--- src/rtl/datapath.sv ---
// -----------------------------------------------------------------------------
// datapath
//
// 4-bit accumulator/shift datapath. It contains a combinational ALU, an
// accumulator register (Acc), a shift register (Q) and an output register
// (R1). An external controller drives every select and control line on every
// cycle. R1_out is the only observable result.
//
// Ports
//   clk              rising-edge clock for all state
//   reset            asynchronous, active-low reset; clears Acc, Q and R1
//   mux2x1_1_select  ALU operand B source: 0 = data, 1 = Q
//   Acc_ps           1 = parallel load (Acc <= ALU, Q <= data), 0 = shift
//   Acc_dir          Acc shift direction when shifting: 0 = left, 1 = right
//   Q_dir            Q shift direction when shifting:   0 = left, 1 = right
//   alu_control[2:0] ALU opcode (ADD SUB AND OR XOR NOTA PASSB INCA)
//   data[3:0]        external data bus
//   mux4x1_select    R1 source: 00 Acc, 01 Q, 10 ALU result, 11 data
//   R1_out[3:0]      registered contents of R1
//
// Configuration macro
//   DATAPATH_ROTATE_EN  defined: shifts rotate, so the vacated bit receives
//                       the bit that was shifted out.
//                       undefined (default): logical shifts that fill with 0.
// -----------------------------------------------------------------------------
module datapath (
  input  logic       clk,
  input  logic       reset,
  input  logic       mux2x1_1_select,
  input  logic       Acc_ps,
  input  logic       Acc_dir,
  input  logic       Q_dir,
  input  logic [2:0] alu_control,
  input  logic [3:0] data,
  input  logic [1:0] mux4x1_select,
  output logic [3:0] R1_out
);

  typedef enum logic [2:0] {
    ALU_ADD   = 3'b000,
    ALU_SUB   = 3'b001,
    ALU_AND   = 3'b010,
    ALU_OR    = 3'b011,
    ALU_XOR   = 3'b100,
    ALU_NOTA  = 3'b101,
    ALU_PASSB = 3'b110,
    ALU_INCA  = 3'b111
  } alu_op_e;

  typedef enum logic [1:0] {
    R1_SRC_ACC  = 2'b00,
    R1_SRC_Q    = 2'b01,
    R1_SRC_ALU  = 2'b10,
    R1_SRC_DATA = 2'b11
  } r1_src_e;

  logic [3:0] acc_q, acc_d;
  logic [3:0] q_q,   q_d;
  logic [3:0] r1_q,  r1_d;
  logic [3:0] alu_b;
  logic [3:0] alu_res;

  // One-position shift. dir = 1 shifts right and dir = 0 shifts left. The
  // build-time option selects whether the vacated bit is filled with zero or
  // with the bit that was shifted out.
  function automatic logic [3:0] shift4(input logic [3:0] v, input logic dir);
`ifdef DATAPATH_ROTATE_EN
    return dir ? {v[0], v[3:1]} : {v[2:0], v[3]};
`else
    return dir ? {1'b0, v[3:1]} : {v[2:0], 1'b0};
`endif
  endfunction

  // ALU. The result is kept to 4 bits, so the carry or borrow is dropped and
  // the arithmetic wraps modulo 16.
  always_comb begin
    // NOTE: every always_comb output gets a default first. This means no
    // path through the block can leave it unassigned and infer a latch.
    alu_b   = mux2x1_1_select ? q_q : data;
    alu_res = '0;
    case (alu_op_e'(alu_control))
      ALU_ADD:   alu_res = acc_q + alu_b;
      ALU_SUB:   alu_res = acc_q - alu_b;
      ALU_AND:   alu_res = acc_q & alu_b;
      ALU_OR:    alu_res = acc_q | alu_b;
      ALU_XOR:   alu_res = acc_q ^ alu_b;
      ALU_NOTA:  alu_res = ~acc_q;
      ALU_PASSB: alu_res = alu_b;
      ALU_INCA:  alu_res = acc_q + 4'd1;
      default:   alu_res = '0;
    endcase
  end

  // Next-state logic. All three registers load on every enabled edge, and
  // they all use the pre-edge Acc and Q values. Because of this, Acc and Q
  // never see each other's new value, and R1 sees the old Acc and Q values.
  always_comb begin
    acc_d = acc_q;
    q_d   = q_q;
    r1_d  = r1_q;

    if (Acc_ps) begin
      acc_d = alu_res;
      q_d   = data;
    end else begin
      acc_d = shift4(acc_q, Acc_dir);
      q_d   = shift4(q_q, Q_dir);
    end

    case (r1_src_e'(mux4x1_select))
      R1_SRC_ACC:  r1_d = acc_q;
      R1_SRC_Q:    r1_d = q_q;
      R1_SRC_ALU:  r1_d = alu_res;
      R1_SRC_DATA: r1_d = data;
      default:     r1_d = '0;
    endcase
  end

  always_ff @(posedge clk or negedge reset) begin
    if (!reset) begin
      acc_q <= '0;
      q_q   <= '0;
      r1_q  <= '0;
    end else begin
      // NOTE: sequential state uses non-blocking assignments. All registers
      // therefore sample their pre-edge values, whatever the statement order.
      acc_q <= acc_d;
      q_q   <= q_d;
      r1_q  <= r1_d;
    end
  end

  // R1_out is driven only by a register, so there is no combinational path
  // from the inputs to this output.
  assign R1_out = r1_q;

endmodule

--- config.mk ---
export PLATFORM = asap7
export DESIGN_NAME = datapath
export DESIGN_NICKNAME = d
export VERILOG_FILES = /design/src/rtl/datapath.sv
export SDC_FILE = /design/constraint.sdc
export NUM_CORES = 1
export LEC_CHECK = 0
export BUFFER_PORTS_ARGS = -buffer_cell BUFx2_ASAP7_75t_R
export CORE_MARGIN = 1
export CORE_UTILIZATION = 61
export CORNER = BC
export DETAILED_ROUTE_END_ITERATION = 8
export PLACE_DENSITY = 0.85
export SLEW_MARGIN = 20
export SYNTH_ARGS = -nofsm -noshare
export SYNTH_HDL_FRONTEND = slang
export SYNTH_SLANG_ARGS = --single-unit
--- constraint.sdc ---
# times in ps, capacitances in fF
create_clock -name clk -period 470 [get_ports clk]
set_clock_uncertainty 20 [all_clocks]
set_input_delay 47 -clock clk [delete_from_list [all_inputs] [get_ports clk]]
set_output_delay 47 -clock clk [all_outputs]
set_load 5 [all_outputs]
# Yosys cells after proc, flatten, opt, wreduce, memory -nomap -nowiden
# Cells that the tools add are included.
# totals
ramBits	0
elab_cells	29
reg_bits	12
latchBits	0
output_inout_bits	4
input_bits	15
n_memories	0
rom_bits	0
# op_classes
order_cmp	0
n_eq_ne	10
n_reduce_logical	2
div	0
addsub	3
muxes	7
mul	0
shift	0
bitwise_logic	4
# op_table
cell	n
$pmux 4 s8	1
$mux 4	5
$pmux 4 s4	1
$eq 3x3->1 const B	4
$eq 3x2->1 const B	2
$add 4x1->4 const B	1
$add 4x4->4	1
$and 4x4->4	1
$eq 2x2->1 const B	2
$not 4->4	1
$or 4x4->4	1
$sub 4x4->4	1
$xor 4x4->4	1
$eq 3x1->1 const B	1
$logic_not 3->1	1
$eq 2x1->1 const B	1
$logic_not 2->1	1

# Longest topological paths before layout
# Gate-level depths: netlist of run 1.
# depth
ltp_word	4
ltp_mapped	11
ltp_nobuf	10

# Least setup slack after synthesis of run 1
# OpenSTA, ideal clock, no wires.
# synth_timing
kind	input to register
startpoint	input port mux2x1_1_select
endpoint	register r1_q[1] (netlist: R1_out[1])
required_time_ps	435.3
setup_slack_ps	177.4
arrival_ps	257.9
n_path_buf	1
setup_ps	14.7
path_stages	11
path_cell_list	BUFx6f -> AND2x4 -> OR5x1 -> AOI22x1 -> FAx1 -> NAND2x1 -> OA211x2 -> AOI211x1 -> OA21x2 -> AO21x1 -> AO21x1
# synth_via
elab_chain_len	4
elab_cells_between_ends	8
classes_between	add/sub: 2; mux: 3; bitwise: 3
# synth_rtl
element	line_no	text
start, declared	29	input logic mux2x1_1_select,
$mux 4 *	79	alu_b = mux2x1_1_select ? q_q : data;
$sub 4x4->4, or another cell as far along	83	ALU_SUB: alu_res = acc_q - alu_b;
$pmux 4 s8 *	81	case (alu_op_e'(alu_control))
$pmux 4 s4 *	110	case (r1_src_e'(mux4x1_select))
named net r1_d[1]	59	logic [3:0] r1_q, r1_d;
end signal, assigned	129	r1_q <= r1_d;
end, declared	59	
# The timed path passes the listed nets; every way through them passes the cells marked *.

# Worst setup path after layout of run 1
# layout_timing
startpoint	register q_q[0]
endpoint	register r1_q[1] (netlist: R1_out[1])
# layout_via
elab_chain_len	4
elab_cells_between_ends	5
classes_between	add/sub: 2; mux: 3
# layout_rtl
element	line_no	text
start, declared	58	logic [3:0] q_q, q_d;
start signal, assigned	128	q_q <= q_d;
$mux 4 *	79	
$sub 4x4->4 or $add 4x4->4 (tied branches)	83, 82	
$pmux 4 s8 *	81	
$pmux 4 s4 *	110	
named net r1_d[1]	59	
# Marks and branches as above.

==> results of run 1 <==
state kept, by name, summed over array words and instances, names as in the netlist:
name,cells
q_q,4
acc_q,4
R1_out,4
layout by cell type (no fill, tap or decap), drive strengths merged, types with 2 or more instances in the layout:
cell type   n
AO211       2
AO32        2
BUF        23
AND3        3
AND2       11
DFFASRHQN  12
AO221       3
OR2         3
NOR2        7
AND4        3
AO21       18
OR3         6
OA211      16
AO22        4
INV        18
OA21        8
NAND3       3
NAND2      19
OAI21       6
TIEHI      12
AOI211      3
what timing repair did:
| item | 4_1_cts | 5_1_grt |
|---|---|---|
| hold endpoints to repair | 12 | 0 |
| setup buffers | 0 | 0 |
| hold buffers | 1 | 0 |
worst max path at each step:
stage / end / slack (ps) / depth (start not counted)
floorplan: R1_out[1] / 177 / 11
global route: R1_out[1] / 155 / 10
global placement: R1_out[1] / 154 / 11
finish: R1_out[1] / 160 / 10
CTS: R1_out[1] / 164 / 10
detailed placement: R1_out[1] / 147 / 11
through the flow:
| stage | utilization | power [mW] | worst slack (ps) |
|---|---|---|---|
| global route | 0.7448 | 0.1623 | 155.2 |
| global placement | 0.7295 | 0.1253 | 154.5 |
| CTS | 0.7448 | 0.1572 | 163.7 |
| detailed placement | 0.7295 | 0.1266 | 147.0 |
| floorplan | - | 0.1144 | 177.4 |
| finish | 0.7448 | 0.1576 | 160.0 |
report_power, final:
part	switching [mW]	total, mW	leakage, nW	internal (mW)
combinational	0.0414	0.0797	10.2	0.0383
sequential	0.00889	0.0470	1.40	0.0381
clock	0.0128	0.0309	0.283	0.0181
cells in the mapped netlist (all sizes together):
cell       number
AOI22           1
OA31            1
OR5             1
AND3            3
TIEHI           1
OAI21           6
OR3             6
FA              1
AO32            2
AOI211          3
INV            18
MAJ             1
NOR2            7
NOR3            1
AND2           11
AO21           18
OA21            8
AOI21           1
DFFASRHQN      12
AO31            1
NAND2          19
AND4            3
AO221           3
OR2             3
BUF             8
NAND3           3
XOR2            1
OA211          16
OR4             1
AO22            4
AO211           2
final cells by class:
type	instances	area, um2	share of cell area
sequential	12	4.549	0.1995
inverter	18	0.7873	0.03453
clock buffer	4	0.3937	0.01726
tap	40	1.166	0.05115
timing repair buffer	19	1.385	0.06074
multi-input combinational	127	14.00	0.6138
tie	12	0.5249	0.02302
worst max-delay path, delay by kind of cell (launching register included):
| family | cells | cell delay [ps] |
|---|---|---|
| flip-flops | 1 | 61 |
| AO/OA/AOI/OAI | 6 | 101 |
| adder cells (fa/ha/maj) | 1 | 46 |
| AND/OR/NAND/NOR | 3 | 69 |
layer usage:
| layer | part of all wire | global-route usage | wire length [um] | vias to the layer above |
|---|---|---|---|---|
| M1 | - | - | - | 637 |
| M7 | 0 | 0 | 0 | - |
| M4 | 0.13 | 0.02523 | 55 | 16 |
| M2 | 0.33 | 0.2109 | 142 | 913 |
| M5 | 0.037 | 0.01931 | 16 | 0 |
| M3 | 0.50 | 0.1800 | 214 | 122 |
| M6 | 0 | 0 | 0 | 0 |
cells by family after synthesis:
group,after synthesis,share of synthesized area
other,1,0.002177
AND/OR/NAND/NOR,58,0.2801
adder cells (fa/ha/maj),2,0.01669
XOR/XNOR,1,0.007983
flip-flops,12,0.2264
AO/OA/AOI/OAI,66,0.3919
buffers and inverters,26,0.07475
==> flow_summary.ini, run 1 <==
[global_routing]
grt_pass1_vias = 1525
grt_first_pass_wirelength_um = 697
globalRouteTotalUtil = 0.08962
grt_overflow_total = 0
grt_start_max_net_pins = 16

[setup_path]
arrival_ps = 308
reg2regPathDepth = 10
worstSetupStartpointType = flip-flop
path_cells = AND2x4 -> OR5x1 -> AOI22x1 -> FAx1 -> NAND2x1 -> OA211x2 -> AOI211x1 -> OA21x2 -> AO21x1 -> AO21x1
worst-path-max-fanout = 5
worstSetupEndpointType = flip-flop
crit_top_cell = AO21x1
timing.rr.end = R1_out[1]
max_stage_delay_ps = 61
reg2reg_from = q_q[0]
crit_type = flip-flop to flip-flop
rrSetupSlack_ps = 160
required_ps = 468
crit_slowest_cell = DFFASRHQNx1
crit_path_start = q_q[0]

[layout]
layout-drive-gt1-share = 0.3698
num_antenna_cells = 0
n_fill_cell = 168
final_area_um2 = 22.80
syn_to_final_growth_pct = 13.50
stdcell_count = 232
nets = 209

[timing]
clock.fmax_ghz = 3.226
worstMarginPinSlew_ps = 64.78
finalCriticalPeriod_ps = 310.0
holdWs_ps = 7.613
slew_headroom = 0.7976
rsz0062_at_grt = no
hold_viol_final = 0
drv_slew = 0
fin_crit_sh = 0.6596
setup_tns_ps = 0
setup_viol = 0

[placement]
io_buffers = 18
dp.final_hpwl_um = 348.8
dp_cells = 227
post_dp_cell_area_um2 = 22.34
gp_congestion = 0.5177

[logic_synthesis]
avgSynthCellArea_um2 = 0.1210
netlist_area_um2 = 20.09
ys_seq_area_frac = 0.2264
synth_warnings = 1
netlist_top_cells_area = DFFASRHQNx1 (23%), OA211x2 (9.3%), AO21x1 (7.8%)
syn_inst = 166
synth_area_leader_cell = DFFASRHQNx1
synth_cell_types = 40
synth_top_area_frac = 0.2264
ys_ff_latch = 12

[pwr]
power_density_mw_per_mm2 = 6913
p_leak_nw = 11.85
ir_drop_v = 0.005083

[die]
fp.dieH_um = 7.739
coreArea_um2 = 30.62
die_width_um = 7.739
start_util = 0.6562
die_area_um2 = 59.89
rows = 20
io_pins = 19

[route]
wire_per_inst_um = 1.845
vias = 1688
drcViolationCount = 0
drtAntennaViolNets = 0
first_pass_iters = 3
initialDrtViolationCount = 66
routed_wl_um = 428
vias_per_cell = 7.276

[clock_network]
cts_root_buf = BUFx2
clk_pin_slew_ps = 17
clkSinkCount = 12
numCtsBuffers = 3
cts_buffer_depth = 2
htree_levels = 1
clk_latency_ps = 30
cts_resized = 0
cts_tree = done

[hold_path]
hold_path_class = input port to asynchronous set/reset pin

[job]
maxCapViolations = 0

[run_status]
status = finished clean
Power figures use the tool's default switching activity.
==> run 2, diff against run 1 <==
- CORE_UTILIZATION: 61 -> 58
- PLACE_DENSITY: 0.85 -> 0.81
- clock period: 470 -> 300 ps (I/O delays scaled with it)
==> flow_summary.ini, run 2 (same netlist as run 1, synthesis figures left out) <==
[run_status]
status = finished clean

[timing]
holdWs_ps = 0.8178
drv_slew = 0
hold_viol_final = 0
setup_tns_ps = 0
slew_headroom = 0.8092
clock.fmax_ghz = 3.477
worstMarginPinSlew_ps = 61.06
finalCriticalPeriod_ps = 287.6
setup_viol = 0
fin_crit_sh = 0.9588
rsz0062_at_grt = no

[setup_path]
worstSetupEndpointType = flip-flop
arrival_ps = 288
worstSetupStartpointType = flip-flop
crit_type = flip-flop to flip-flop
worst-path-max-fanout = 3
required_ps = 300

[clock_network]
clk_latency_ps = 31
clk_pin_slew_ps = 18
cts_setup_buffers = 0
clkSinkCount = 12
numCtsBuffers = 3
cts_root_buf = BUFx2
htree_levels = 1
cts_tree = done
cts_buffer_depth = 2

[route]
wl_m2_um = 147
first_pass_iters = 3
drtAntennaViolNets = 0
routed_wl_um = 461
drcViolationCount = 0
wl_m3_um = 228
wire_per_inst_um = 1.837
initialDrtViolationCount = 35
wl_m4_um = 62
vias = 1805
vias_per_cell = 7.191

[placement]
dp_cells = 236
io_buffers = 18
dp.final_hpwl_um = 360.9
gp_congestion = 0.5185

[global_routing]
grt_first_pass_wirelength_um = 749
grt_start_max_net_pins = 14
globalRouteTotalUtil = 0.09667
grt_pass1_vias = 1650
grt_overflow_total = 0

[layout]
final_common_cell = BUFx2
num_antenna_cells = 0
layout-drive-gt1-share = 0.4211
final_cell_mix = BUFx2 (32), AO21x1 (18), NAND2x1 (18), INVx1 (18), OA211x2 (16)
stdcell_count = 251
nets = 226
syn_to_final_growth_pct = 20.47
fin_util = 0.7319
n_fill_cell = 170

[die]
die_area_um2 = 62.17
die_width_um = 7.885
coreArea_um2 = 33.07
fp.dieH_um = 7.885
start_util = 0.6076
rows = 21
io_pins = 19

[pwr]
p_leak_nw = 12.76
power_density_mw_per_mm2 = 10550
finalPower_uw = 255.4
ir_drop_v = 0.007637

[hold_path]
hold_path_class = input port to asynchronous set/reset pin

[job]
maxCapViolations = 0
[run 2: cell types whose count changed in the layout (fill, tap and decap cells not counted)]
cell   previous run  this run
BUFx2            22        32
BUFx3             0         7
[run 2: metrics by stage]
stage	cell area (um2)	setup slack (ps)
after floorplan	20.57	8.957
after global placement	23.01	15.78
after detailed placement	23.01	12.62
after CTS	24.20	13.10
after global routing	24.20	5.266
final	24.20	12.37
[run 2: worst max-delay path, cell delays in order (launching register included)]
cell and delay [ps]:
DFFASRHQNx1 48, AND2x4 19, OR5x1 36, AOI22x1 17
FAx1 44, NAND2x1 8, OA211x2 27, AOI211x1 10
OA21x2 18, AO21x1 14, AO21x1 13
[run 2: routing by layer]
layer  global-route usage  vias to the layer above  part of all wire
M6                      0                        0                 0
M4                0.02778                       24              0.13
M2                 0.2185                      935              0.32
M1                      -                      672                 -
M7                      0                        -                 0
M5                0.03026                        0             0.050
M3                 0.1952                      174              0.49
[run 2: path summary, 6_finish.rpt]
check	from	endpoint	cells after the start	slack, ps
max	q_q[0]	R1_out[1]	10	12
min	reset	acc_q[0]	3	0.8
max reg2reg	q_q[0]	R1_out[1]	10	12
min reg2reg	q_q[2]	q_q[3]	2	38
max in group asynchronous	reset	q_q[2]	3	247
min in group clk	Q_dir	q_q[3]	3	2
[run 2: layout make-up]
class | count | area [um2] | share of cell area
well taps | 42 | 1.225 | 0.05060
clock buffers | 4 | 0.3937 | 0.01627
repair buffers | 36 | 2.726 | 0.1127
tie cells | 12 | 0.5249 | 0.02169
multi-input cells | 127 | 14.00 | 0.5783
inverters | 18 | 0.7873 | 0.03253
flip-flops and latches | 12 | 4.549 | 0.1880
[run 2: where the power goes]
part / switching (mW) / leakage, nW / total (mW) / internal (mW)
Clock: 0.0208 / 0.283 / 0.0491 / 0.0283
Sequential: 0.0122 / 1.40 / 0.0719 / 0.0596
Combinational: 0.0691 / 11.1 / 0.134 / 0.0654
Total: 0.102 / 12.8 / 0.255 / 0.153
[run 2: what timing repair did]
| item | in CTS | in global routing |
|---|---|---|
| gates resized for setup | 0 | 0 |
| endpoints found under the hold margin | 21 | 0 |
| hold buffers | 11 | 0 |
==> run 3, diff against run 2 <==
- ABC_AREA: unset -> 1
- CAP_MARGIN: unset -> 20
- CORE_UTILIZATION: 58 -> 59
- PLACE_DENSITY: 0.81 -> 0.82
==> flow_summary.ini, run 3 <==
[placement]
dp.final_hpwl_um = 328.6
io_buffers = 18
gp_congestion = 0.5046

[logic_synthesis]
avgSynthCellArea_um2 = 0.1178
syn_inst = 171
ys_seq_area_frac = 0.2258
synth_top_area_frac = 0.2258
synth_most_common_cell = INVx1
synth_top_flop_cell = DFFASRHQNx1
netlist_area_um2 = 20.15
netlist_top_cells_area = DFFASRHQNx1 (23%), NOR2x1 (9.1%), NAND2x1 (7.4%)
postSynth.asyncResetShare = 1.000
synth_warnings = 1
synth_area_leader_cell = DFFASRHQNx1
synth_cell_types = 32
ys_ff_latch = 12
yosys-top-cells-count = INVx1 (26), NOR2x1 (21), NAND2x1 (17)

[clock_network]
htree_levels = 1
cts_root_buf = BUFx2
cts_tree = done
cts_resized = 0
numCtsBuffers = 3
clkSinkCount = 12
cts_buffer_depth = 2
cts_setup_buffers = 0
clk_pin_slew_ps = 16
hold_buffers = 4
clk_latency_ps = 30

[die]
coreArea_um2 = 32.76
die_area_um2 = 61.51
die_width_um = 7.843
fp.dieH_um = 7.843
start_util = 0.6151
io_pins = 19
rows = 21

[global_routing]
grt_first_pass_wirelength_um = 643
grt_pass1_vias = 1488
globalRouteTotalUtil = 0.08246
grt_start_max_net_pins = 13
grt_overflow_total = 0

[timing]
clock.fmax_ghz = 3.991
fin_crit_sh = 0.8351
rsz0062_at_grt = no
holdWs_ps = 1.281
slew_headroom = 0.8310
drv_slew = 0
setup_tns_ps = 0
worstMarginPinSlew_ps = 54.08
setup_viol = 0
hold_viol_final = 0
finalCriticalPeriod_ps = 250.5

[layout]
fin_util = 0.7089
layout-drive-gt1-share = 0.2660
syn_to_final_growth_pct = 15.27
num_antenna_cells = 0
nets = 220
final_common_cell = INVx1
final_cell_mix = INVx1 (26), BUFx2 (25), NOR2x1 (21), NAND2x1 (17)

[setup_path]
crit_top_cell = NAND2x1
worst-path-max-fanout = 4
timing.rr.end = R1_out[1]
worstSetupEndpointType = flip-flop
max_stage_delay_ps = 53
reg2reg_from = q_q[0]
arrival_ps = 248
worstSetupStartpointType = flip-flop
crit_path_start = q_q[0]
crit_type = flip-flop to flip-flop
crit_slowest_cell = DFFASRHQNx1
reg2regPathDepth = 9
rrSetupSlack_ps = 49
required_ps = 297
path_cells = AND2x2 -> NOR2x2 -> NAND2x1 -> NAND2x1 -> NAND2x1 -> FAx1 -> AO221x1 -> OR2x2 -> AO21x1
endpoint = R1_out[1]

[route]
routed_wl_um = 374
drcViolationCount = 0
wire_per_inst_um = 1.527
vias_per_cell = 6.229
drtAntennaViolNets = 0
first_pass_iters = 3
initialDrtViolationCount = 33
vias = 1526

[pwr]
power_density_mw_per_mm2 = 11200
finalPower_uw = 260.1
p_leak_nw = 11.89
ir_drop_v = 0.01014

[hold_path]
worstHoldStart = Q_dir
hold_path_class = input port to flip-flop

[job]
maxCapViolations = 0

[run_status]
status = finished clean
-- run 3: changes by cell type after synthesis, moves of 3 or more --
cell	before	now
NOR2x1	7	21
OA211x2	16	3
AOI21x1	1	10
AO21x1	18	10
INVx1	18	26
OA21x2	8	3
OAI21x1	6	11
AND3x1	3	7
NOR2x2	0	4
OR3x1	5	1
INVx2	0	3
NAND3x1	3	6
-- run 3: kinds of logic (layout without fill, tap and decap cells) --
kind of cell | Yosys count | count (layout) | share of synthesized area
xor+xnor | 1 | 1 | 0.008683
other cells | 1 | 12 | 0.002171
buf+inv | 34 | 55 | 0.09624
fa+ha+maj | 1 | 1 | 0.01013
simple gates | 71 | 71 | 0.3611
flops | 12 | 12 | 0.2258
compound gates | 51 | 51 | 0.2959
-- run 3: final cells by class --
cell class | count | area (um2)
inverters | 29 | 1.312
multi-input cells | 124 | 13.62
fillers | 187 | 9.535
tie cells | 12 | 0.5249
clock buffers | 4 | 0.3937
flip-flops and latches | 12 | 4.549
well taps | 42 | 1.225
repair buffers | 22 | 1.604
-- run 3: critical path: cells and delay by family, from the launching register on --
family	cells	cell delay, ps
AO/OA/AOI/OAI	2	39
adder cells (fa/ha/maj)	1	38
flip-flops	1	53
AND/OR/NAND/NOR	6	85
-- run 3: layer usage --
metal	track usage	wire, um	part of all wire
M5	0.01297	11	0.029
M6	0	0	0
M3	0.1856	201	0.54
M4	0.02500	36	0.096
M7	0	0	0
M2	0.1755	124	0.33
-- run 3: metrics by stage --
step                      instances  cell area [um2]  setup slack [ps]
after CTS                       245            23.23             50.14
final                           245            23.23             49.46
after detailed placement        237            22.54             39.35
after global routing            245            23.23             37.30
after global placement          237            22.54             45.56
after floorplan                 182            20.63             64.09
-- run 3: worst min-delay path by stage --
stage,depth (start not counted),slack (ps),end
after floorplan,0,-7,R1_out[0]
after global placement,1,15,acc_q[3]
after detailed placement,1,15,R1_out[3]
after CTS,3,1,q_q[3]
after global routing,3,0.6,q_q[3]
final,3,1,q_q[3]
-- run 3: power by group --
group          total, mW  internal (mW)  switching, mW
Clock             0.0484         0.0283         0.0201
Combinational      0.136         0.0565         0.0799
Sequential        0.0753         0.0621         0.0132
